The PDK used here is ASAP7 with modified .lib files: the timing, capacitance and power values were changed, while the .lef, .gds and wire RC files are unchanged. All results below are for the modified .lib, and differ from what the original PDK gives.

==> src/rtl/serial_subtractor_ctrl_if.sv <==
// Request/result bundle between a requesting datapath and the bit-serial subtractor.
// The requester drives operands and start; the subtractor returns status and result.
interface serial_subtractor_ctrl_if #(
    parameter int WIDTH = 8
);
    logic             start;
    logic [WIDTH-1:0] a;
    logic [WIDTH-1:0] b;
    logic             borrow_in;
    logic             busy;
    logic             done;
    logic [WIDTH-1:0] diff;
    logic             borrow_out;

    modport master (
        output start, a, b, borrow_in,
        input  busy, done, diff, borrow_out
    );

    modport slave (
        input  start, a, b, borrow_in,
        output busy, done, diff, borrow_out
    );
endinterface

==> src/rtl/serial_subtractor_ctrl.sv <==
// Bit-serial WIDTH-bit subtractor: one full-subtractor cell, LSB first, one bit per clock.
// The final borrow and difference are published together with a one-cycle done pulse.
module serial_subtractor_ctrl #(
    parameter int WIDTH = 8
) (
    input logic                    clk,
    input logic                    rst_n,
    serial_subtractor_ctrl_if.slave bus
);
    localparam int CW = $clog2(WIDTH) + 1;

    typedef enum logic [1:0] {
        IDLE  = 2'd0,
        SHIFT = 2'd1,
        DONE  = 2'd2
    } state_t;

    state_t           state_q, state_d;
    logic [WIDTH-1:0] a_sr, b_sr, res_sr, res_next, diff_q;
    logic             bc_q, borrow_q;
    logic [CW-1:0]    cnt_q;
    logic             ai, bi, d, bnext;
    logic             accept, last_bit;

    // Full-subtractor cell on the current LSBs and the carried borrow.
    assign ai    = a_sr[0];
    assign bi    = b_sr[0];
    assign d     = ai ^ bi ^ bc_q;
    assign bnext = (~ai & bi) | (~(ai ^ bi) & bc_q);

    assign accept   = bus.start && ((state_q == IDLE) || (state_q == DONE));
    assign last_bit = (cnt_q == CW'(WIDTH - 1));

    // Result bits enter from the MSB side so bit 0 ends up at position 0.
    always_comb begin
        res_next            = res_sr >> 1;
        res_next[WIDTH-1]   = d;
    end

    always_ff @(posedge clk or negedge rst_n) begin
        if (!rst_n) begin
            state_q <= IDLE;
        end else begin
            // NOTE: flops are always written with <= so every register samples
            // the pre-edge values, independent of statement order.
            state_q <= state_d;
        end
    end

    always_comb begin
        // NOTE: assigning a default before the case keeps every path driven,
        // so no latch is inferred for state_d.
        state_d = state_q;
        case (state_q)
            IDLE:    if (accept) state_d = SHIFT;
            SHIFT:   if (last_bit) state_d = DONE;
            DONE:    state_d = accept ? SHIFT : IDLE;
            default: state_d = IDLE;
        endcase
    end

    always_ff @(posedge clk or negedge rst_n) begin
        if (!rst_n) begin
            // NOTE: operand/result shift registers are reset as well, so a
            // discarded operation leaves no stale bits behind.
            a_sr     <= '0;
            b_sr     <= '0;
            res_sr   <= '0;
            bc_q     <= 1'b0;
            cnt_q    <= '0;
            diff_q   <= '0;
            borrow_q <= 1'b0;
        end else if (accept) begin
            a_sr   <= bus.a;
            b_sr   <= bus.b;
            bc_q   <= bus.borrow_in;
            res_sr <= '0;
            cnt_q  <= '0;
        end else if (state_q == SHIFT) begin
            a_sr   <= a_sr >> 1;
            b_sr   <= b_sr >> 1;
            bc_q   <= bnext;
            res_sr <= res_next;
            cnt_q  <= cnt_q + CW'(1);
            // Publish only on the last bit; partial sums never reach diff.
            if (last_bit) begin
                diff_q   <= res_next;
                borrow_q <= bnext;
            end
        end
    end

    assign bus.busy       = (state_q == SHIFT);
    assign bus.done       = (state_q == DONE);
    assign bus.diff       = diff_q;
    assign bus.borrow_out = borrow_q;
endmodule

==> src/flat_wrapper.sv <==
// flat-port wrapper written by rule: the top's interface ports become plain ports
module serial_subtractor_ctrl_flat 
#(
    parameter int WIDTH = 8
)
  (clk, rst_n, bus_start, bus_a, bus_b, bus_borrow_in, bus_busy, bus_done, bus_diff, bus_borrow_out);
  serial_subtractor_ctrl_if #(.WIDTH(WIDTH)) bus_i ();
  input logic clk;
  input logic rst_n;
  input wire logic [$bits(bus_i.start)-1:0] bus_start;
  input wire logic [$bits(bus_i.a)-1:0] bus_a;
  input wire logic [$bits(bus_i.b)-1:0] bus_b;
  input wire logic [$bits(bus_i.borrow_in)-1:0] bus_borrow_in;
  output wire logic [$bits(bus_i.busy)-1:0] bus_busy;
  output wire logic [$bits(bus_i.done)-1:0] bus_done;
  output wire logic [$bits(bus_i.diff)-1:0] bus_diff;
  output wire logic [$bits(bus_i.borrow_out)-1:0] bus_borrow_out;
  assign bus_i.start = bus_start;
  assign bus_i.a = bus_a;
  assign bus_i.b = bus_b;
  assign bus_i.borrow_in = bus_borrow_in;
  assign bus_busy = bus_i.busy;
  assign bus_done = bus_i.done;
  assign bus_diff = bus_i.diff;
  assign bus_borrow_out = bus_i.borrow_out;
  serial_subtractor_ctrl #(.WIDTH(WIDTH)) u_core (.clk(clk), .rst_n(rst_n), .bus(bus_i));
endmodule
==> config.mk <==
export PLATFORM = asap7
export DESIGN_NAME = serial_subtractor_ctrl_flat
export DESIGN_NICKNAME = d
export VERILOG_FILES = /design/src/rtl/serial_subtractor_ctrl_if.sv /design/src/rtl/serial_subtractor_ctrl.sv /design/src/flat_wrapper.sv
export SDC_FILE = /design/constraint.sdc
export NUM_CORES = 1
export LEC_CHECK = 0
export ABC_AREA = 1
export BC_NLDM_LIB_FILES = /design/modified/asap7sc7p5t_AO_RVT_FF_nldm_211120.lib /design/modified/asap7sc7p5t_INVBUF_RVT_FF_nldm_220122.lib /design/modified/asap7sc7p5t_OA_RVT_FF_nldm_211120.lib /design/modified/asap7sc7p5t_SIMPLE_RVT_FF_nldm_211120.lib /design/modified/asap7sc7p5t_SEQ_RVT_FF_nldm_220123.lib
export CAP_MARGIN = 20
export CORE_MARGIN = 2
export CORE_UTILIZATION = 45
export CORNER = BC
export DETAILED_ROUTE_END_ITERATION = 10
export DONT_BUFFER_PORTS = 1
export PLACE_DENSITY = 0.63
export SYNTH_ARGS = -nofsm -noshare
export SYNTH_HDL_FRONTEND = slang
export SYNTH_SLANG_ARGS = --single-unit
==> constraint.sdc <==
# times in ps, capacitances in fF
create_clock -name clk -period 160 [get_ports clk]
set_clock_uncertainty 20 [all_clocks]
set_input_delay 24 -clock clk [delete_from_list [all_inputs] [get_ports clk]]
set_output_delay 24 -clock clk [all_outputs]
set_load 3 [all_outputs]
==> asap7_excerpts/config.mk <==
# From asap7/config.mk (excerpt)
# The design's config.mk overrides what is set with ?=.
export DONT_USE_CELLS          = *x1p*_ASAP7* *xp*_ASAP7*
export DONT_USE_CELLS          += SDF* ICG*
export MIN_ROUTING_LAYER       ?= M2
export MIN_CLK_ROUTING_LAYER   ?= M4
export MAX_ROUTING_LAYER       ?= M7
==> asap7_excerpts/tech.lef <==
# From asap7/lef/asap7_tech_1x_201209.lef (excerpt)
LAYER M1
  TYPE ROUTING ;
  DIRECTION VERTICAL ;
  PITCH 0.036 ;
  WIDTH 0.018 ;
END M1
LAYER M2
  TYPE ROUTING ;
  DIRECTION HORIZONTAL ;
  WIDTH 0.018 ;
  PITCH 0.045 0.036 ;
END M2
LAYER M3
  TYPE ROUTING ;
  DIRECTION VERTICAL ;
  PITCH 0.036 ;
  WIDTH 0.018 ;
END M3
LAYER M4
  TYPE ROUTING ;
  DIRECTION HORIZONTAL ;
  PITCH 0.048 ;
  WIDTH 0.024 ;
END M4
LAYER M5
  TYPE ROUTING ;
  DIRECTION VERTICAL ;
  PITCH 0.048 ;
  WIDTH 0.024 ;
END M5
LAYER M6
  TYPE ROUTING ;
  DIRECTION HORIZONTAL ;
  PITCH 0.064 ;
  WIDTH 0.032 ;
END M6
LAYER M7
  TYPE ROUTING ;
  DIRECTION VERTICAL ;
  PITCH 0.064 ;
  WIDTH 0.032 ;
  TYPE ROUTING ;
  DIRECTION VERTICAL ;
END M7
# From asap7/lef/asap7sc7p5t_28_R_1x_220121a.lef (excerpt)
SITE asap7sc7p5t
  CLASS CORE ;
  SIZE 0.054 BY 0.270 ;
END asap7sc7p5t
==> asap7_excerpts/setRC.tcl <==
# From asap7/setRC.tcl (excerpt)
# Resistance in kohm and capacitance in fF, per um of wire. Final timing uses extracted values instead.
set_layer_rc -layer M2 -resistance 4.62311E-02 -capacitance 1.84542E-01
set_layer_rc -layer M3 -resistance 3.63251E-02 -capacitance 1.53955E-01
set_layer_rc -layer M4 -resistance 2.03083E-02 -capacitance 1.89434E-01
set_layer_rc -layer M5 -resistance 1.93005E-02 -capacitance 1.71593E-01
set_layer_rc -layer M6 -resistance 1.18619E-02 -capacitance 1.76146E-01
set_layer_rc -layer M7 -resistance 1.25311E-02 -capacitance 1.47030E-01
set_wire_rc -signal -resistance 3.23151E-02 -capacitance 1.73323E-01
set_wire_rc -clock -resistance 5.13971E-02 -capacitance 1.44549E-01
==> asap7_excerpts/modified/cells.lib <==
/* modified .lib: these are not the original PDK's values */
/* Excerpt of the modified library that the flow read. Cells: for some kinds of gate, the type with
   the most total area after synthesis (run 1). Some cells of the worst setup path after layout (run
   1) are included. Delay tables are given for some arcs of that path, cut to the rows and columns
   near its slews and loads. The other tables are samples, cut to their first index points. Units
   and nominal conditions, the same in each file, are given once. Other cells, attributes and tables
   are omitted. */
/* /design/modified/asap7sc7p5t_AO_RVT_FF_nldm_211120.lib (modified) */
library (asap7sc7p5t_AO_RVT_FF_nldm_211120) {
  delay_model : table_lookup;
  capacitive_load_unit (1,ff);
  leakage_power_unit : "1pW";
  time_unit : "1ps";
  voltage_unit : "1V";
  nom_voltage : 0.77;
  lu_table_template (delay_template_7x7_x1) {
    variable_1 : input_net_transition;
    variable_2 : total_output_net_capacitance;
  }
  cell (AO21x1_ASAP7_75t_R) {
    area : 0.08748;
    leakage_power () {
      value : 67.2524;
    }
    pin (Y) {
      direction : output;
      function : "(A1 * A2) + (B)";
      timing () {
        related_pin : "A1";
        timing_sense : positive_unate;
        timing_type : combinational;
        cell_rise (delay_template_7x7_x1) {
          index_1 ("5, 10");
          index_2 ("0.72, 1.44");
          values ( \
            "13.6591, 16.1789", \
            "14.6317, 17.1556" \
          );
        }
      }
    }
    pin (A1) {
      direction : input;
      capacitance : 0.551807;
    }
    pin (A2) {
      direction : input;
      capacitance : 0.564414;
    }
    pin (B) {
      direction : input;
      capacitance : 0.564672;
    }
  }
}
/* /design/modified/asap7sc7p5t_INVBUF_RVT_FF_nldm_220122.lib (modified) */
library (asap7sc7p5t_INVBUF_RVT_FF_nldm_211120) {
  lu_table_template (delay_template_7x7_x1) {
    variable_1 : input_net_transition;
    variable_2 : total_output_net_capacitance;
  }
  cell (BUFx12f_ASAP7_75t_R) {
    area : 0.26244;
    leakage_power () {
      value : 516.641;
    }
    pin (Y) {
      direction : output;
      function : "A";
    }
    pin (A) {
      direction : input;
      capacitance : 2.62777;
    }
  }
  cell (BUFx3_ASAP7_75t_R) {
    area : 0.08748;
    pin (Y) {
      direction : output;
      function : "A";
      timing () {
        related_pin : "A";
        timing_sense : positive_unate;
        timing_type : combinational;
        cell_fall (delay_template_7x7_x1) {
          index_1 ("10, 20, 40, 80");
          index_2 ("1.44, 2.88, 5.76");
          values ( \
            "14.8923, 16.6329, 19.5592", \
            "18.2234, 19.9598, 22.8917", \
            "23.1735, 25.049, 28.1109", \
            "30.1512, 32.1824, 35.4186" \
          );
        }
      }
    }
    pin (A) {
      direction : input;
      capacitance : 0.700448;
    }
  }
  cell (BUFx6f_ASAP7_75t_R) {
    area : 0.1458;
    pin (Y) {
      direction : output;
      function : "A";
      timing () {
        related_pin : "A";
        timing_sense : positive_unate;
        timing_type : combinational;
        cell_fall (delay_template_7x7_x1) {
          index_1 ("5, 10, 20");
          index_2 ("2.88, 5.76, 11.52, 23.04");
          values ( \
            "12.5951, 14.3564, 17.3164, 22.5672", \
            "14.4343, 16.1828, 19.1646, 24.4049", \
            "17.7558, 19.5315, 22.4586, 27.696" \
          );
        }
      }
    }
    pin (A) {
      direction : input;
      capacitance : 1.34649;
    }
  }
  cell (INVx1_ASAP7_75t_R) {
    area : 0.04374;
    leakage_power () {
      value : 28.0499;
    }
    pin (Y) {
      direction : output;
      function : "!A";
      timing () {
        related_pin : "A";
        timing_sense : negative_unate;
        timing_type : combinational;
        cell_rise (delay_template_7x7_x1) {
          index_1 ("5, 10, 20");
          index_2 ("0.72, 1.44");
          values ( \
            "5.71435, 7.88715", \
            "7.34051, 9.73738", \
            "9.64184, 12.8256" \
          );
        }
      }
    }
    pin (A) {
      direction : input;
      capacitance : 0.676879;
    }
  }
}
/* /design/modified/asap7sc7p5t_OA_RVT_FF_nldm_211120.lib (modified) */
library (asap7sc7p5t_OA_RVT_FF_nldm_211120) {
  lu_table_template (delay_template_7x7_x1) {
    variable_1 : input_net_transition;
    variable_2 : total_output_net_capacitance;
  }
  cell (OAI22x1_ASAP7_75t_R) {
    area : 0.1458;
    leakage_power () {
      value : 154.901;
    }
    pin (Y) {
      direction : output;
      function : "(!A1 * !A2) + (!B1 * !B2)";
      timing () {
        related_pin : "A1";
        timing_sense : negative_unate;
        timing_type : combinational;
        cell_rise (delay_template_7x7_x1) {
          index_1 ("5, 10");
          index_2 ("0.72, 1.44, 2.88");
          values ( \
            "7.93372, 10.0536, 14.1415", \
            "9.10535, 11.2191, 15.3571" \
          );
        }
      }
    }
    pin (A1) {
      direction : input;
      capacitance : 1.35333;
    }
    pin (A2) {
      direction : input;
      capacitance : 1.50876;
    }
    pin (B1) {
      direction : input;
      capacitance : 1.24796;
    }
    pin (B2) {
      direction : input;
      capacitance : 1.41166;
    }
  }
}
/* /design/modified/asap7sc7p5t_SIMPLE_RVT_FF_nldm_211120.lib (modified) */
library (asap7sc7p5t_SIMPLE_RVT_FF_nldm_250407) {
  lu_table_template (delay_template_7x7) {
    variable_1 : input_net_transition;
    variable_2 : total_output_net_capacitance;
  }
  power_lut_template (power_template_7x7) {
    variable_1 : input_transition_time;
    variable_2 : total_output_net_capacitance;
  }
  cell (AND3x1_ASAP7_75t_R) {
    area : 0.08748;
    cell_leakage_power : 52.8755;
    leakage_power () {
      value : 52.8755;
    }
    pin (Y) {
      direction : output;
      function : "(A * B * C)";
      timing () {
        related_pin : "A";
        timing_sense : positive_unate;
        timing_type : combinational;
        cell_rise (delay_template_7x7) {
          index_1 ("5, 10, 20");
          index_2 ("0.72, 1.44, 2.88");
          values ( \
            "10.743, 12.4891, 15.4705", \
            "11.5995, 13.3358, 16.3126", \
            "13.2972, 15.0426, 18.0288" \
          );
        }
      }
      internal_power () {
        related_pin : "C";
        rise_power (power_template_7x7) {
          index_1 ("5, 10, 20");
          index_2 ("0.72, 1.44, 2.88");
          values ( \
            "0.282457, 0.290128, 0.299384", \
            "0.274129, 0.281717, 0.291002", \
            "0.266401, 0.271365, 0.279636" \
          );
        }
      }
    }
    pin (A) {
      direction : input;
      capacitance : 0.607589;
    }
    pin (B) {
      direction : input;
      capacitance : 0.569576;
    }
    pin (C) {
      direction : input;
      capacitance : 0.600238;
    }
  }
  cell (FAx1_ASAP7_75t_R) {
    area : 0.20412;
    cell_leakage_power : 133.796;
    leakage_power () {
      value : 133.796;
    }
    pin (CON) {
      direction : output;
      function : "(!A * !B) + (!A * !CI) + (!B * !CI)";
      timing () {
        related_pin : "A";
        timing_sense : negative_unate;
        timing_type : combinational;
        cell_rise (delay_template_7x7) {
          index_1 ("5, 10");
          index_2 ("0.72, 1.44, 2.88");
          values ( \
            "14.1866, 18.0043, 25.5557", \
            "15.5544, 19.3849, 26.9588" \
          );
        }
      }
    }
    pin (SN) {
      direction : output;
      function : "(A * B * !CI) + (A * !B * CI) + (!A * B * CI) + (!A * !B * !CI)";
    }
    pin (A) {
      direction : input;
      capacitance : 2.45194;
    }
    pin (B) {
      direction : input;
      capacitance : 2.69038;
    }
    pin (CI) {
      direction : input;
      capacitance : 1.98155;
    }
  }
  cell (NAND2x1_ASAP7_75t_R) {
    area : 0.08748;
    cell_leakage_power : 86.8971;
    leakage_power () {
      value : 86.8971;
    }
    pin (Y) {
      direction : output;
      function : "(!A) + (!B)";
      timing () {
        related_pin : "B";
        timing_sense : negative_unate;
        timing_type : combinational;
        cell_rise (delay_template_7x7) {
          index_1 ("5, 10");
          index_2 ("0.72, 1.44, 2.88");
          values ( \
            "4.7345, 6.31719, 9.33067", \
            "5.93094, 7.53646, 10.5566" \
          );
        }
      }
      internal_power () {
        related_pin : "B";
        rise_power (power_template_7x7) {
          index_1 ("5, 10, 20");
          index_2 ("0.72, 1.44, 2.88");
          values ( \
            "0.178704, 0.195382, 0.210641", \
            "0.162989, 0.177458, 0.194288", \
            "0.157433, 0.166089, 0.177702" \
          );
        }
      }
    }
    pin (A) {
      direction : input;
      capacitance : 1.1653;
    }
    pin (B) {
      direction : input;
      capacitance : 1.16699;
    }
  }
  cell (NAND2x2_ASAP7_75t_R) {
    area : 0.1458;
    pin (Y) {
      direction : output;
      function : "(!A) + (!B)";
      timing () {
        related_pin : "A";
        timing_sense : negative_unate;
        timing_type : combinational;
        cell_fall (delay_template_7x7) {
          index_1 ("20, 40, 80");
          index_2 ("1.44, 2.88, 5.76");
          values ( \
            "5.74182, 7.22054, 9.81958", \
            "6.72199, 8.60677, 11.7294", \
            "7.4688, 10.018, 14.1543" \
          );
        }
      }
      timing () {
        related_pin : "B";
        timing_sense : negative_unate;
        timing_type : combinational;
        cell_rise (delay_template_7x7) {
          index_1 ("5, 10, 20");
          index_2 ("5.76, 11.52, 23.04");
          values ( \
            "9.44916, 15.3275, 26.9479", \
            "10.6791, 16.5967, 28.2583", \
            "13.2377, 19.1748, 30.8672" \
          );
        }
      }
    }
    pin (A) {
      direction : input;
      capacitance : 2.26702;
    }
    pin (B) {
      direction : input;
      capacitance : 2.3995;
    }
  }
  cell (NOR2x1_ASAP7_75t_R) {
    area : 0.08748;
    cell_leakage_power : 52.7538;
    leakage_power () {
      value : 52.7538;
    }
    pin (Y) {
      direction : output;
      function : "(!A * !B)";
      timing () {
        related_pin : "A";
        timing_sense : negative_unate;
        timing_type : combinational;
        cell_rise (delay_template_7x7) {
          index_1 ("5, 10, 20");
          index_2 ("0.72, 1.44, 2.88");
          values ( \
            "4.53052, 5.7919, 8.25898", \
            "5.3443, 6.64594, 9.12536", \
            "6.39271, 7.94462, 10.6997" \
          );
        }
      }
    }
    pin (A) {
      direction : input;
      capacitance : 1.1766;
    }
    pin (B) {
      direction : input;
      capacitance : 1.19253;
    }
  }
  cell (OR2x2_ASAP7_75t_R) {
    area : 0.08748;
    cell_leakage_power : 134.567;
    leakage_power () {
      value : 134.567;
    }
    pin (Y) {
      direction : output;
      function : "(A) + (B)";
      timing () {
        related_pin : "B";
        timing_sense : positive_unate;
        timing_type : combinational;
        cell_fall (delay_template_7x7) {
          index_1 ("5, 10, 20");
          index_2 ("1.44, 2.88, 5.76");
          values ( \
            "11.8443, 13.6308, 16.6251", \
            "12.9325, 14.7221, 17.7148", \
            "15.1438, 16.9234, 19.923" \
          );
        }
      }
    }
    pin (A) {
      direction : input;
      capacitance : 0.499484;
    }
    pin (B) {
      direction : input;
      capacitance : 0.497677;
    }
  }
  cell (TIEHIx1_ASAP7_75t_R) {
    area : 0.04374;
    cell_leakage_power : 0.614041;
    leakage_power () {
      value : 0.614041;
    }
    pin (H) {
      direction : output;
      function : "1";
    }
  }
}
/* /design/modified/asap7sc7p5t_SEQ_RVT_FF_nldm_220123.lib (modified) */
library (asap7sc7p5t_SEQ_RVT_FF_nldm_220123) {
  lu_table_template (delay_template_7x7) {
    variable_1 : input_net_transition;
    variable_2 : total_output_net_capacitance;
  }
  power_lut_template (passive_power_template_7x1) {
    variable_1 : input_transition_time;
  }
  cell (DFFASRHQNx1_ASAP7_75t_R) {
    area : 0.37908;
    leakage_power () {
      value : 177.324;
    }
    pin (QN) {
      direction : output;
      function : "IQN";
      timing () {
        related_pin : "CLK";
        timing_sense : non_unate;
        timing_type : rising_edge;
        cell_fall (delay_template_7x7) {
          index_1 ("20, 40");
          index_2 ("1.44, 2.88, 5.76");
          values ( \
            "49.699, 56.72, 67.4103", \
            "54.302, 61.3127, 72.0117" \
          );
        }
      }
    }
    pin (CLK) {
      direction : input;
      capacitance : 0.437742;
      internal_power () {
        when : "(!D * !RESETN * !SETN * !QN)";
        rise_power (passive_power_template_7x1) {
          index_1 ("5, 10, 20");
          values ( \
            "0.384675, 0.379109, 0.373718" \
          );
        }
      }
    }
    pin (D) {
      direction : input;
      capacitance : 0.542383;
    }
    pin (RESETN) {
      direction : input;
      capacitance : 0.698531;
    }
    pin (SETN) {
      direction : input;
      capacitance : 1.01308;
    }
    ff (IQN,IQNN) {
      clear : "!SETN";
      clocked_on : "CLK";
      next_state : "!D";
      preset : "!RESETN";
    }
  }
}
(results with the modified .lib)
# Yosys cells after proc, flatten, opt, wreduce, memory -nomap -nowiden

Cells that the tools add are included.
W data, S select, Z words.

Add/subtract/negate cells: 1
Multiplexer cells: 14
Reduce and logical (&&, ||, !) cells: 6
Bitwise operators: 8
Equality and inequality tests: 5

Operators by type and width:

| cell                  | count |
|---|---|
| $mux W8               | 6 |
| $mux W4               | 2 |
| $pmux W2 S3           | 1 |
| $add A4 B1 Y4 const B | 1 |
| $eq A4 B3 Y1 const B  | 1 |
| $mux W2               | 2 |
| $ne A2 B1 Y1 const B  | 2 |
| $mux W1               | 3 |
| $not A1 Y1            | 3 |
| $reduce_and A3 Y1     | 1 |
| $and A1 B1 Y1         | 2 |
| $eq A2 B1 Y1 const B  | 1 |
| $eq A2 B2 Y1 const B  | 1 |
| $logic_not A2 Y1      | 1 |
| $reduce_and A2 Y1     | 1 |
| $reduce_bool A2 Y1    | 1 |
| $xor A1 B1 Y1         | 2 |
| $logic_and A1 B1 Y1   | 1 |
| $logic_or A1 B1 Y1    | 1 |
| $or A1 B1 Y1          | 1 |

Bits of input ports: 20
Word-level logic and storage cells: 42
Output and inout bits: 11
Flip-flop bits (word level): 40

# Logic depth before layout (Yosys ltp)

Gate-level depths: netlist (run 1).

Depth after elaboration: 6
Gate-level depth with buffers: 7
Mapped depth without buffers: 5

# Worst setup path before layout (run 1)

No wires, ideal clock.

Path type: reg-to-reg
Start point: register u_core.state_q[1]
End point: register u_core.diff_q[7], in the netlist u_core.bus.diff[7]
Period minus slack after synthesis: 169.7 ps
Path slack: -9.7 ps
Stages on the path, launching flop included: 7
Required time: 123.7 ps
Arrival: 133.4 ps
Buffers on the path: 1
Setup time: 16.3 ps
Cell sequence: DFFASRHQNx1 > INVx2 > NOR2x2 > AND3x1 > BUFx6f > NAND2x1 > NAND2x1

Elaborated cells between the ends (all ways): 7
Those cells by class: eq/ne (2); bitwise (1); reduce/logical (4)

RTL lines:

| what                        | RTL line                     | source |
|---|---|---|
| start: declaration          | serial_subtractor_ctrl.sv:18 | `state_t state_q, state_d;` |
| start signal: assignment    | serial_subtractor_ctrl.sv:46 | `state_q <= state_d;` |
| $eq A2 B1 Y1                | n/a                          |  |
| via bus_busy                | flat_wrapper.sv:14           | `output wire logic [$bits(bus_i.busy)-1:0] bus_busy;` |
| $reduce_and A3 Y1 (no line) | n/a                          |  |
| end signal: assignment      | serial_subtractor_ctrl.sv:87 | `diff_q <= res_next;` |
| end: declaration            | serial_subtractor_ctrl.sv:19 | `logic [WIDTH-1:0] a_sr, b_sr, res_sr, res_next, diff_q;` |

The timed path passes the listed nets, and every way through them passes these cells.
A chain may end at the register's enable or synchronous reset.

# Final worst setup path (run 1)

Start point: register u_core.state_q[1]
End point: register u_core.a_sr[0]

Cells in the longest elaborated chain, start to end: 4
Elaborated cells between the ends (all ways): 7
Those cells by class: eq/ne (2); mux (1); reduce/logical (4)

RTL lines:

| what                                             | RTL line                     | source |
|---|---|---|
| $eq A2 B2 Y1 or $logic_not A2 Y1 (tied branches) | serial_subtractor_ctrl.sv:31 | `assign accept = bus.start && ((state_q == IDLE) \|\| (state_q == DONE));` |
| $logic_or A1 B1 Y1                               | serial_subtractor_ctrl.sv:31 |  |
| $logic_and A1 B1 Y1                              | serial_subtractor_ctrl.sv:31 |  |
| $mux W8 or $reduce_bool A2 Y1 (tied branches)    | n/a                          |  |
| end signal: assignment                           | serial_subtractor_ctrl.sv:74 | `a_sr <= bus.a;` |
| end signal: assignment                           | serial_subtractor_ctrl.sv:80 | `a_sr <= a_sr >> 1;` |
| end: declaration                                 | serial_subtractor_ctrl.sv:19 |  |

Several ways; a longest one is shown, not always the timed one.

# The excerpt's cells in the synthesized netlist (run 1)

Cells by type:

| library cell                  | count | area of all instances (um^2) |
|---|---|---|
| DFFASRHQNx1                   | 39    | 14.784 |
| NAND2x1                       | 42    | 3.674 |
| AND3x1                        | 20    | 1.750 |
| NOR2x1                        | 16    | 1.400 |
| OAI22x1                       | 8     | 1.166 |
| INVx1                         | 22    | 0.962 |
| AO21x1                        | 8     | 0.700 |
| BUFx12f                       | 2     | 0.525 |
| BUFx6f                        | 3     | 0.437 |
| OR2x2                         | 4     | 0.350 |
| NAND2x2                       | 2     | 0.292 |
| FAx1                          | 1     | 0.204 |
| BUFx3                         | 1     | 0.087 |
| TIEHIx1                       | 1     | 0.044 |
| types not in the excerpt (16) | 32    | 3.791 |
| all cells                     | 201   | 30.166 |

# Cell delays on the worst setup path of the routed design (run 1)

Extracted parasitics: loads include the wires, and delays are computed at the effective capacitance, not at the whole load.

Path type: reg-to-reg
Clock arrival at the launching flip-flop: 40.2 ps

Arcs:

| library cell | pins    | edge in and out | wire delay to the input (ps) | input transition (ps) | output load (fF) | cell delay (ps) |
|---|---|---|---|---|---|---|
| DFFASRHQNx1  | CLK->QN | rise->fall      | 0.0                          | 25.3                  | 2.50             | 55.9 |
| BUFx3        | A->Y    | fall->fall      | 0.3                          | 28.2                  | 2.40             | 21.4 |
| BUFx6f       | A->Y    | fall->fall      | 0.2                          | 8.8                   | 2.62             | 13.7 |
| NAND2x2      | B->Y    | fall->rise      | 0.3                          | 6.2                   | 8.15             | 11.6 |
| NAND2x2      | A->Y    | rise->fall      | 1.4                          | 23.6                  | 5.74             | 10.0 |
| BUFx6f       | A->Y    | fall->fall      | 0.3                          | 15.5                  | 10.29            | 19.4 |
| OR2x2        | B->Y    | fall->fall      | 1.4                          | 15.4                  | 1.27             | 13.9 |
| NAND2x1      | B->Y    | fall->rise      | 0.1                          | 5.8                   | 0.68             | 4.8 |

Arrival: 195.0 ps
Required time: 166.9 ps
Path slack: -28.1 ps

(results with the modified .lib)
==> summary.md, run 1 <==
In this design, the stage delay of the slowest critical-path cell is 56 ps. The die covers 148.5 µm². The reg-to-reg critical path startpoint was u_core.state_q[1]. The worst path uses 117.6% of the clock period. After routing the design area is 42.78 µm². The root buffer cell chosen for the clock tree is BUFx2_ASAP7_75t_R. Dividing the synthesized area by the synthesized cell count gives 0.1501 µm².

Summed over its instances, the top area cell type makes up 49.01% of the synthesized netlist area. The count of final max-slew check failures is 0, and the number of sinks on the clock net is 39. In the post-synthesis netlist, the biggest area contributors are DFFASRHQNx1_ASAP7_75t_R (49%), NAND2x1_ASAP7_75t_R (12%), AND3x1_ASAP7_75t_R (5.8%). Compared with the post-synthesis result, the final layout area differs by 41.81%. The run gives 0 as the count of antenna diodes in the layout.

The worst hold path class was in -> async. The logs give 0 for the remaining number of nets flagged by the antenna check after routing and 67.45% for the share of the core filled with cells. The maximum level of the CTS H-tree was 2; the post-synthesis adder-cell area fraction was 0.6767%. Total power for the finished layout comes to 2.463 mW. TritonCTS built the clock tree. The nature of the critical path startpoint was a flip-flop.

Height of the chip: 12.19 µm. Detailed placement finished with a half-perimeter wire length of 388.6 µm. Standby leakage power: 23.54 nW. The biggest area contributor in the post-synthesis netlist is DFFASRHQNx1_ASAP7_75t_R. For the fmax, the log shows 5316 MHz. The total I/O pin count came out at 31.

The cell area that synthesis handed to floorplanning was 30.17 µm². Standard cell with the maximum stage delay on the critical path: DFFASRHQNx1_ASAP7_75t_R. Wires add up to 628 µm. The required time at the endpoint of the critical path is 167 ps, and the fraction of final layout cells sized beyond drive strength 1 is 43.11%. The final setup violation count is 40.

The tools report the critical register-to-register path endpoint as u_core.a_sr[0]. The source of the critical timing path was u_core.state_q[1]. The tools report the final weighted congestion of routability-driven global placement as 0.5577. For the count of synthesis-stage warnings from yosys, the log shows 1. Once layout is complete, the cells apart from fillers number 392. In the routed design, unresolved DRC markers number 0. Synthesis handed over a netlist of 201 instances.

The placed instances occupy a cell area of 34.82 µm². The final worst-path setup slack was -28.11 ps. Setup slack on the worst reg-to-reg path comes out at -28 ps. The worst setup path is captured at a flip-flop. Setup repair after global routing could not meet its margin everywhere. The dominant combinational cell family by area after synthesis was simple AND/OR/NAND/NOR gates.

The tools report the endpoint of the worst setup timing path as u_core.a_sr[0]. Slew at the pin with the worst max-slew slack: 123.8 ps. The tools report the critical path data arrival time as 195 ps.

Number of distinct library cells after synthesis: 30. After detailed placement, the design holds a cell count of 312. The first TritonRoute pass finished after 3 iterations. The critical path goes through BUFx3, BUFx6f, NAND2x2, NAND2x2, BUFx6f, OR2x2, NAND2x1. In this run, the number of DRC markers left after iteration 0 of detailed routing was 66.

Post-synthesis compound-gate area fraction: 10.29%. IR analysis of the VDD net gives a maximum drop of 11.83 mV. Simple-gate share of the synthesized area: 31.56%. For the via count of the first global-routing pass, the log shows 2068.

Subtracting the final worst setup slack from the clock period gives 188.1 ps. For the final-report hold violation count, the log shows 0. The final reports fail on setup timing. Across the run, the number of max-cap violations was 0.

Clock tree synthesis inserted a total of 5 buffers. The number of cells on the worst reg-to-reg path is 7. Power spread over the standard cell area amounts to 57590 mW/mm². The maximum count of clock buffers along a single path was 2. The first global-routing pass estimated 1012 µm of wire. The relative max-transition margin is 61.30%, and the synthesized-area fraction occupied by xor and xnor cells is 0%. Clock slew seen by the registers of the worst setup and hold paths: 25 ps. Dividing the detail-routed via count by the number of cells gives 5.661. The run gives 63.42 µm² as the area of the placeable core. Buffers placed on the I/O ports in this run total 0. Entering global routing, the biggest net connects 40 pins. The library cell used most frequently in the layout, excluding fill and tap cells, is BUFx2_ASAP7_75t_R. The average wire per cell in the routed design was 1.602 µm; the clock latency on the worst-skew pair was 41 ps. The tools report the sequential-to-total area share from yosys stat as 49.01%.

The class of the most critical setup path is reg -> reg. The logs give 5.191% for the global-route usage over all layers and 354 for the number of nets in the final layout. The routed layout has 2219 vias.

The initial utilization of the core area, before any placement, comes to 47.56%. The synthesized design contains 39 register bits. The flow ran to the end, but the final reports show violations. Of all nets on the critical path, the largest fanout is 7.

The library cells used most frequently in the layout, excluding fill and tap cells, are BUFx2_ASAP7_75t_R (69), DFFASRHQNx1_ASAP7_75t_R (39), TIEHIx1_ASAP7_75t_R (39), NAND2x1_ASAP7_75t_R (34), AND3x1_ASAP7_75t_R (19). Measured along the x axis, the die boundary spans 12.19 µm. For this run the aggregate overflow at the end of global routing stands at 0. The tools report the total number of placement rows as 29.
state kept, by name (all words and copies together) (netlist names):
signal and cells:
u_core.state_q 2, u_core.bus.borrow_out 1, u_core.bus.diff 8, u_core.b_sr 8
u_core.res_sr 7, u_core.cnt_q 4, u_core.a_sr 8, u_core.bc_q 1
final cells by class:
class,count,area (µm²)
fill,316,20.65
timing repair buffer,95,8.573
clock buffer,7,0.5103
clock inverter,1,0.05832
multi-input combinational,129,14.26
tap,58,1.691
sequential,39,14.78
inverter,24,1.196
tie,39,1.706
worst max-delay path: cells and delay by family (launching register included):
family | cells | cell delay (ps)
buf+inv | 3 | 55
flops | 1 | 56
simple gates | 4 | 40
cells in the mapped netlist:
cell type	number
INVx5_ASAP7_75t_R	1
AND3x1_ASAP7_75t_R	20
BUFx2_ASAP7_75t_R	3
FAx1_ASAP7_75t_R	1
DFFASRHQNx1_ASAP7_75t_R	39
AND2x2_ASAP7_75t_R	1
NOR3x1_ASAP7_75t_R	1
OR3x1_ASAP7_75t_R	2
AND4x1_ASAP7_75t_R	1
NOR2x1_ASAP7_75t_R	16
AOI22x1_ASAP7_75t_R	3
BUFx6f_ASAP7_75t_R	3
OAI22x1_ASAP7_75t_R	8
INVx1_ASAP7_75t_R	22
NAND3x2_ASAP7_75t_R	1
OR4x1_ASAP7_75t_R	1
AND3x2_ASAP7_75t_R	4
NOR2x2_ASAP7_75t_R	5
BUFx4f_ASAP7_75t_R	1
OAI21x1_ASAP7_75t_R	5
BUFx3_ASAP7_75t_R	1
OR2x2_ASAP7_75t_R	4
NAND2x2_ASAP7_75t_R	2
TIEHIx1_ASAP7_75t_R	1
OA21x2_ASAP7_75t_R	1
INVx2_ASAP7_75t_R	1
AO21x1_ASAP7_75t_R	8
AOI21x1_ASAP7_75t_R	1
BUFx12f_ASAP7_75t_R	2
NAND2x1_ASAP7_75t_R	42
per-layer routing:
layer,wire [µm],vias to the layer above,GRT usage [%]
M1,-,862,-
M2,219,1206,10.99
M3,316,129,10.45
M4,72,22,2.443
M5,19,0,1.390
M6,0,0,0
M7,0,-,0
report_power, final:
| group | leakage (nW) | internal (mW) | total, mW | switching (mW) |
|---|---|---|---|---|
| combinational | 19.1 | 0.742 | 1.49 | 0.743 |
| clock | 0.329 | 0.0767 | 0.184 | 0.107 |
| sequential | 4.08 | 0.672 | 0.794 | 0.122 |
logic make-up after synthesis:
kind of cell	count (synthesis)
adder cells (fa/ha/maj)	1
AND/OR/NAND/NOR	100
flip-flops	39
other	1
AO/OA/AOI/OAI	26
buffers and inverters	34
worst min-delay path by stage:
stage,startpoint,to,slack [ps]
floorplan,rst_n,u_core.a_sr[0],-15
global placement,rst_n,u_core.b_sr[7],-14
detailed placement,rst_n,u_core.b_sr[5],-14
CTS,bus_a[2],u_core.a_sr[2],4
global route,bus_b[4],u_core.b_sr[4],3
finish,rst_n,u_core.bus.diff[4],4
timing repair:
action / in CTS / in global routing
setup buffers: 5 / 2
endpoints found under the setup margin: 39 / 41
cloned: 4 / 1
pin swaps: 14 / 7
resized for setup: 22 / 19
hold endpoints to repair: 68 / 0
hold buffers: 61 / 0
through the flow:
| stage | setup slack, ps | hold WS (ps) | TNS, ps |
|---|---|---|---|
| floorplan | -9.179 | -14.76 | -144.7 |
| global placement | -10.43 | -13.79 | -177.2 |
| detailed placement | -10.93 | -13.81 | -200.9 |
| CTS | -29.25 | 4.184 | -524.6 |
| global route | -33.92 | 3.225 | -862.5 |
| finish | -28.11 | 3.885 | -723.2 |
(Power assumes the default switching activity.)
==> run 2: changes to the inputs <==
--- a/config.mk
+++ b/config.mk
@@ -13,7 +13,6 @@
 export CORNER = BC
 export DETAILED_ROUTE_END_ITERATION = 10
 export DONT_BUFFER_PORTS = 1
-export PLACE_DENSITY = 0.63
 export SYNTH_ARGS = -nofsm -noshare
 export SYNTH_HDL_FRONTEND = slang
 export SYNTH_SLANG_ARGS = --single-unit
==> constraint.sdc (replaced) <==
# times in ps, capacitances in fF
create_clock -name clk -period 160 [get_ports clk]
set_clock_uncertainty 20 [all_clocks]
set_input_delay 8 -clock clk [delete_from_list [all_inputs] [get_ports clk]]
set_output_delay 8 -clock clk [all_outputs]
set_load 3 [all_outputs]
(results with the modified .lib)
==> summary.md, run 2 (synthesis gave the netlist of run 1 again) <==
The maximum level of the CTS H-tree was 2. Once the floorplan was initialized, standard cells occupied 47.56% of the core. The logs give 0 for the count of final max-slew check failures and 2423 for the total number of vias. The core region is 63.42 µm². The run gives -0.5890 ps as the final-layout worst hold slack. The final reports fail on hold timing, setup timing. The slew at the pin with the worst max-slew slack is 121.8 ps. For the worst setup path, the data required time is 167 ps. Cells with a size suffix above 1 make up 46.11% of the layout.

The floorplan has 29 rows. The routed via count divided by cell count is 5.797. The worst path in the final design needs a cycle of 182.7 ps, including I/O delays and setup. The root buffer selected by CTS is BUFx2_ASAP7_75t_R. The via count of the first global-routing pass came out at 2283.

Net switching is 39.44% of the power. The worst-path maximum fanout works out to 7. Setup violations remaining at the end of the flow were counted as 39. The average wire per cell in the routed design is 1.696 µm, and the sum of internal, switching and leakage power is 2.492 mW.

At the worst endpoint, the arrival time is 190 ps. The net load switching power was 0.9830 mW; the routed length on M4 was 83 µm. TritonCTS built the clock tree. The first detailed-routing pass ran for 4 iterations. The logs give 418 for the post-layout instance count excluding filler cells and 358 µm for the M3 wirelength from detailed routing. The design internal power is 1.509 mW. The logs give 61.95% for the relative max-transition margin and 7.5% for the clock network fraction of design power.

Fill cells in the final layout number 328. The area added between synthesis and finish was 48.57%. Most common cell after layout, fill and taps aside: BUFx2_ASAP7_75t_R.

The post-route setup TNS came out at -661.7 ps. The tools report the nature of the critical path startpoint as a flip-flop. In the routed design, unresolved DRC markers number 0.

The later pin in the worst-skew pair is clocked with a latency of 42 ps. The flow ran to the end, but the final reports show violations. Static timing analysis puts the maximum clock frequency at 5475 MHz. The die covers 148.5 µm².

The global-route wire length before repair came out at 1154 µm. In the final layout, the multi-input gates occupy 14.30 µm². Entering global routing, the biggest net connects 40 pins. Global routing consumed, over all layers together, 5.945% of the routing resources.

Once detailed placement completed, the half-perimeter wirelength came to 391.3 µm. The run gives 0 as the count of antenna diodes in the layout. CTS buffer count: 5. The worst setup path is of the reg -> reg kind.

For the number of placed cells counting well taps, the log shows 312. After layout, the worst path uses 114.2% of the clock period. The total I/O pin count came out at 31. Registers are responsible for 31.5% of the overall power. The final-report hold violation count came out at 1. The total length of routed wires was 709 µm; the width of the chip was 12.19 µm. The final worst-path setup slack was -22.66 ps; the standby leakage power was 24.74 nW. The worst IR drop on VDD came out at 14.85 mV. Clock-pin slew was measured on the worst setup and hold paths at 28 ps.

Setup repair after global routing could not meet its margin everywhere. Combinational cells account for 61.0% of the total power. For this design the ratio of total power to cell area is 55610 mW/mm². Once detail routing completed, the nets flagged for antenna violations numbered 0. The height of the chip was 12.19 µm; the combined flip-flop and latch cell area was 14.78 µm².

The final global-route overflow total was 0; the final weighted congestion of routability-driven global placement was 0.5254. The critical path capture point type was a flip-flop. The top cell types in the final layout, fill and taps aside, are BUFx2_ASAP7_75t_R (92), DFFASRHQNx1_ASAP7_75t_R (39), TIEHIx1_ASAP7_75t_R (39), NAND2x1_ASAP7_75t_R (35), INVx1_ASAP7_75t_R (20).

In this run, the number of DRC markers left after iteration 0 of detailed routing was 55. In this run the deepest clock path goes through 2 buffers. In this run the worst hold path is classified as in -> async. For the number of nets in the final layout, the log shows 380. The share of the core filled with cells is 70.67%, and the max-cap violation count is 0.

The clock net in this run drives a total of 39 sinks. The tools report the wire length the detailed router placed on M2 as 239 µm. Buffers placed on the I/O ports in this run total 0.
run 2: cell types whose count changed in the layout (fill, tap and decap cells not counted), moves of 2 or more:
cell,previous run,this run
BUFx2_ASAP7_75t_R,69,92
BUFx6f_ASAP7_75t_R,17,14
INVx1_ASAP7_75t_R,17,20
INVx2_ASAP7_75t_R,7,4
BUFx12f_ASAP7_75t_R,1,3
run 2: critical path, stage by stage, from the launching register on:
cell and delay, ps:
DFFASRHQNx1_ASAP7_75t_R 47, BUFx3_ASAP7_75t_R 19, BUFx6f_ASAP7_75t_R 15, INVx5_ASAP7_75t_R 6
NAND2x2_ASAP7_75t_R 12, NAND2x2_ASAP7_75t_R 12, BUFx6f_ASAP7_75t_R 21, OAI22x1_ASAP7_75t_R 10
run 2: stage by stage:
step           worst slack (ps)  cell area [µm²]
6_report                 -22.66            44.82
5_1_grt                  -26.47            44.82
4_1_cts                  -20.79            43.84
3_5_place_dp             -17.64            34.76
3_3_place_gp             -15.34            34.76
2_1_floorplan            -9.179            32.00
run 2: timing repair:
action | 4_1_cts | 5_1_grt
cloned | 3 | 1
hold endpoints to repair | 68 | 0
pin swaps | 19 | 3
setup buffers | 4 | 4
hold buffers | 86 | 0
setup endpoints to repair | 41 | 41
gates resized for setup | 27 | 8
run 2: area by class of cell:
class	instances	area share (%)
flip-flops and latches	39	32.99
multi-input cells	130	31.91
repair buffers	120	23.68
tie cells	39	3.806
well taps	58	3.774
inverters	24	2.570
clock buffers	6	0.9759
clock inverters	2	0.2928
run 2: worst paths after layout:
check	startpoint	to	slack, ps	cells after the start
max	u_core.state_q[0]	u_core.res_sr[5]	-23	7
min	rst_n	u_core.b_sr[6]	-0.6	4
max reg2reg	u_core.state_q[0]	u_core.res_sr[5]	-23	7
min reg2reg	u_core.res_sr[7]	u_core.res_sr[6]	22	1
max in group asynchronous	rst_n	u_core.b_sr[0]	93	4
min in group clk	bus_b[6]	u_core.b_sr[6]	3	7
run 2: layer usage:
layer	vias up	track usage (%)	part of all wire, %
M6	0	0	0
M3	155	12.25	50
M5	0	1.690	3.8
M7	-	0	0
M1	914	-	-
M2	1331	12.33	34
M4	23	2.602	12
run 2: power by group through the flow:
stage	Combinational [mW]	Sequential [mW]	Clock, mW
final	1.52	0.786	0.186
after global routing	1.58	0.794	0.199
after CTS	1.44	0.783	0.187
after detailed placement	1.17	0.796	0
after global placement	1.16	0.796	0
after floorplan	0.979	0.799	0
==> run 3: changes to the inputs <==
--- a/config.mk
+++ b/config.mk
@@ -13,6 +13,7 @@
 export CORNER = BC
 export DETAILED_ROUTE_END_ITERATION = 10
 export DONT_BUFFER_PORTS = 1
+export PLACE_DENSITY = 0.62
 export SYNTH_ARGS = -nofsm -noshare
 export SYNTH_HDL_FRONTEND = slang
 export SYNTH_SLANG_ARGS = --single-unit
(results with the modified .lib)
==> summary.md, run 3 (synthesis gave the netlist of run 1 again) <==
The run finished, with violations left. The checks that failed: setup timing. The logs give 40 for the pin count of the biggest net entering global routing and 0 for the number of DRC violations after detailed routing.

In this run the clock root is driven by a BUFx2_ASAP7_75t_R. Across all layers, the routed design uses 2399 vias. After global routing the overflow that remains totals 0. After clock tree synthesis, the clock-pin slew on the worst setup and hold paths is 28 ps. Global routing used 5.447% of the available tracks across all layers. The maximum count of clock buffers along a single path is 2, and the width of the chip is 12.19 µm. The net count of the finished layout is 382. The final cycle utilization of the critical path is 110.1%, and the worst-path maximum fanout is 7.

For the clock latency on the worst-skew pair, the log shows 42 ps. The die covers 148.5 µm². The logs give 0 for the final-report hold violation count and 2242 for the via count of the first global-routing pass. The startpoint identified for the worst hold timing path is bus_a[3]. From bottom edge to top edge, the die measures 12.19 µm. Dividing total power by cell area gives a power density of 55560 mW/mm². STA classifies the critical path endpoint as a flip-flop.

The remaining number of nets flagged by the antenna check after routing was 0; the HPWL after detailed placement was 393.8 µm. IR analysis of the VDD net gives a maximum drop of 10.94 mV. The detailed router finished its first iteration with 106 violations. The routed via count divided by cell count came out at 5.712. Adding up every negative setup slack in the final design gives -350.7 ps. For the post-layout instance count excluding filler cells, the log shows 420. The first global-routing pass estimated 1061 µm of wire. The nature of the critical path startpoint is a flip-flop. 0 antenna diodes ended up in the layout. The critical path in this run is classified as reg -> reg.

Worst hold path stage count: 7. Setup violations remaining at the end of the flow were counted as 39. The total length of routed wires is 680 µm. The number of buffers added on ports works out to 0. Headroom to the max-slew limit came out at 62.05%. The run gives 0.5440 as the final weighted congestion of routability-driven global placement. Once placement finished, the instance area stood at 34.82 µm².

The tools report the total non-filler cell area in the finished layout as 44.60 µm². TritonCTS built the clock tree. For the worst setup path, the data required time is 169 ps. The initial utilization of the core area, before any placement, comes to 47.56%. STA puts the critical path data arrival time at 185 ps.

Prior to clock tree synthesis, the placed netlist has a worst setup slack of -10.59 ps. The worst register-to-register path has a depth of 7. TritonCTS created 5 clock buffers.

The H-tree was split into 2 levels. Cells with a size suffix above 1 make up 46.69% of the layout. The library cells used most frequently in the layout, excluding fill and tap cells, are BUFx2_ASAP7_75t_R (95), DFFASRHQNx1_ASAP7_75t_R (39), TIEHIx1_ASAP7_75t_R (39), NAND2x1_ASAP7_75t_R (35), INVx1_ASAP7_75t_R (20).

Before antenna repair, the detailed router went through 3 iterations. The tools report the standby leakage power as 24.37 nW. The slew at the pin with the worst max-slew slack is 121.5 ps, and the total number of placement rows is 29.

The tool flagged a number of max-cap violations equal to 0. The share of the core filled with cells was 70.32%; the number of placed cells counting well taps was 312. Leaving out fill and tap cells, the most frequent cell in the layout is BUFx2_ASAP7_75t_R. The logs give -16.16 ps for the final worst-path setup slack and 5677 MHz for the fmax. The number of sinks on the clock net was 39. The source of the critical timing path was u_core.state_q[0]. Reg-to-reg critical path startpoint: u_core.state_q[0]. The final critical delay including setup and external delays was 176.2 ps.

The tools report the area of the placeable core as 63.42 µm². The logs give 31 for the total I/O pin count and 0 for the count of final max-slew check failures. The area growth from synthesis to layout is 47.85%. Setup repair after global routing could not meet its margin everywhere. The min-delay analysis places its worst path in the category in -> reg.

The average wire per cell in the routed design is 1.619 µm.
[run 3: layout make-up]
type,count,area (µm²)
timing repair buffer,123,10.38
clock inverter,2,0.1312
fill,306,18.82
clock buffer,6,0.5395
tap,58,1.691
tie,39,1.706
multi-input combinational,129,14.22
sequential,39,14.78
inverter,24,1.152
[run 3: report_power, final]
part / switching (mW) / internal (mW)
Sequential: 0.120 / 0.672
Clock: 0.118 / 0.0971
Combinational: 0.744 / 0.728
[run 3: critical path: stages (launching register included)]
cell and delay (ps):
DFFASRHQNx1_ASAP7_75t_R 55, BUFx6f_ASAP7_75t_R 20, INVx5_ASAP7_75t_R 7, NAND2x2_ASAP7_75t_R 11, NAND2x2_ASAP7_75t_R 11, BUFx6f_ASAP7_75t_R 18
OR2x2_ASAP7_75t_R 13, NAND2x1_ASAP7_75t_R 6
[run 3: worst paths after layout]
kind                            slack (ps)                end
worst max-delay path                   -16     u_core.b_sr[4]
worst min-delay path                     3     u_core.a_sr[3]
worst max register to register         -16     u_core.b_sr[4]
worst min register to register          22   u_core.res_sr[6]
max in group asynchronous               81  u_core.state_q[1]
min in group asynchronous               11     u_core.b_sr[7]
[run 3: repair_timing]
action | in CTS | in global routing
hold buffers | 89 | 0
pin swaps | 7 | 9
gates cloned | 3 | 2
setup buffers | 3 | 4
setup endpoints to repair | 39 | 40
gates resized for setup | 16 | 22
endpoints found under the hold margin | 68 | 0
[run 3: routing by layer]
layer | part of all wire, % | wire length (µm) | global-route usage [%]
M3 | 53 | 357 | 11.58
M6 | 0 | 0 | 0
M7 | 0 | 0 | 0
M5 | 2.4 | 16 | 1.336
M4 | 11 | 75 | 2.363
M2 | 34 | 230 | 11.10
[run 3: per-stage QoR]
stage	hold slack [ps]	power, mW
4_1_cts	0.3184	2.350
6_report	3.360	2.478
2_1_floorplan	-30.76	1.779
3_5_place_dp	-29.90	1.977
3_3_place_gp	-29.89	1.971
5_1_grt	2.312	2.554
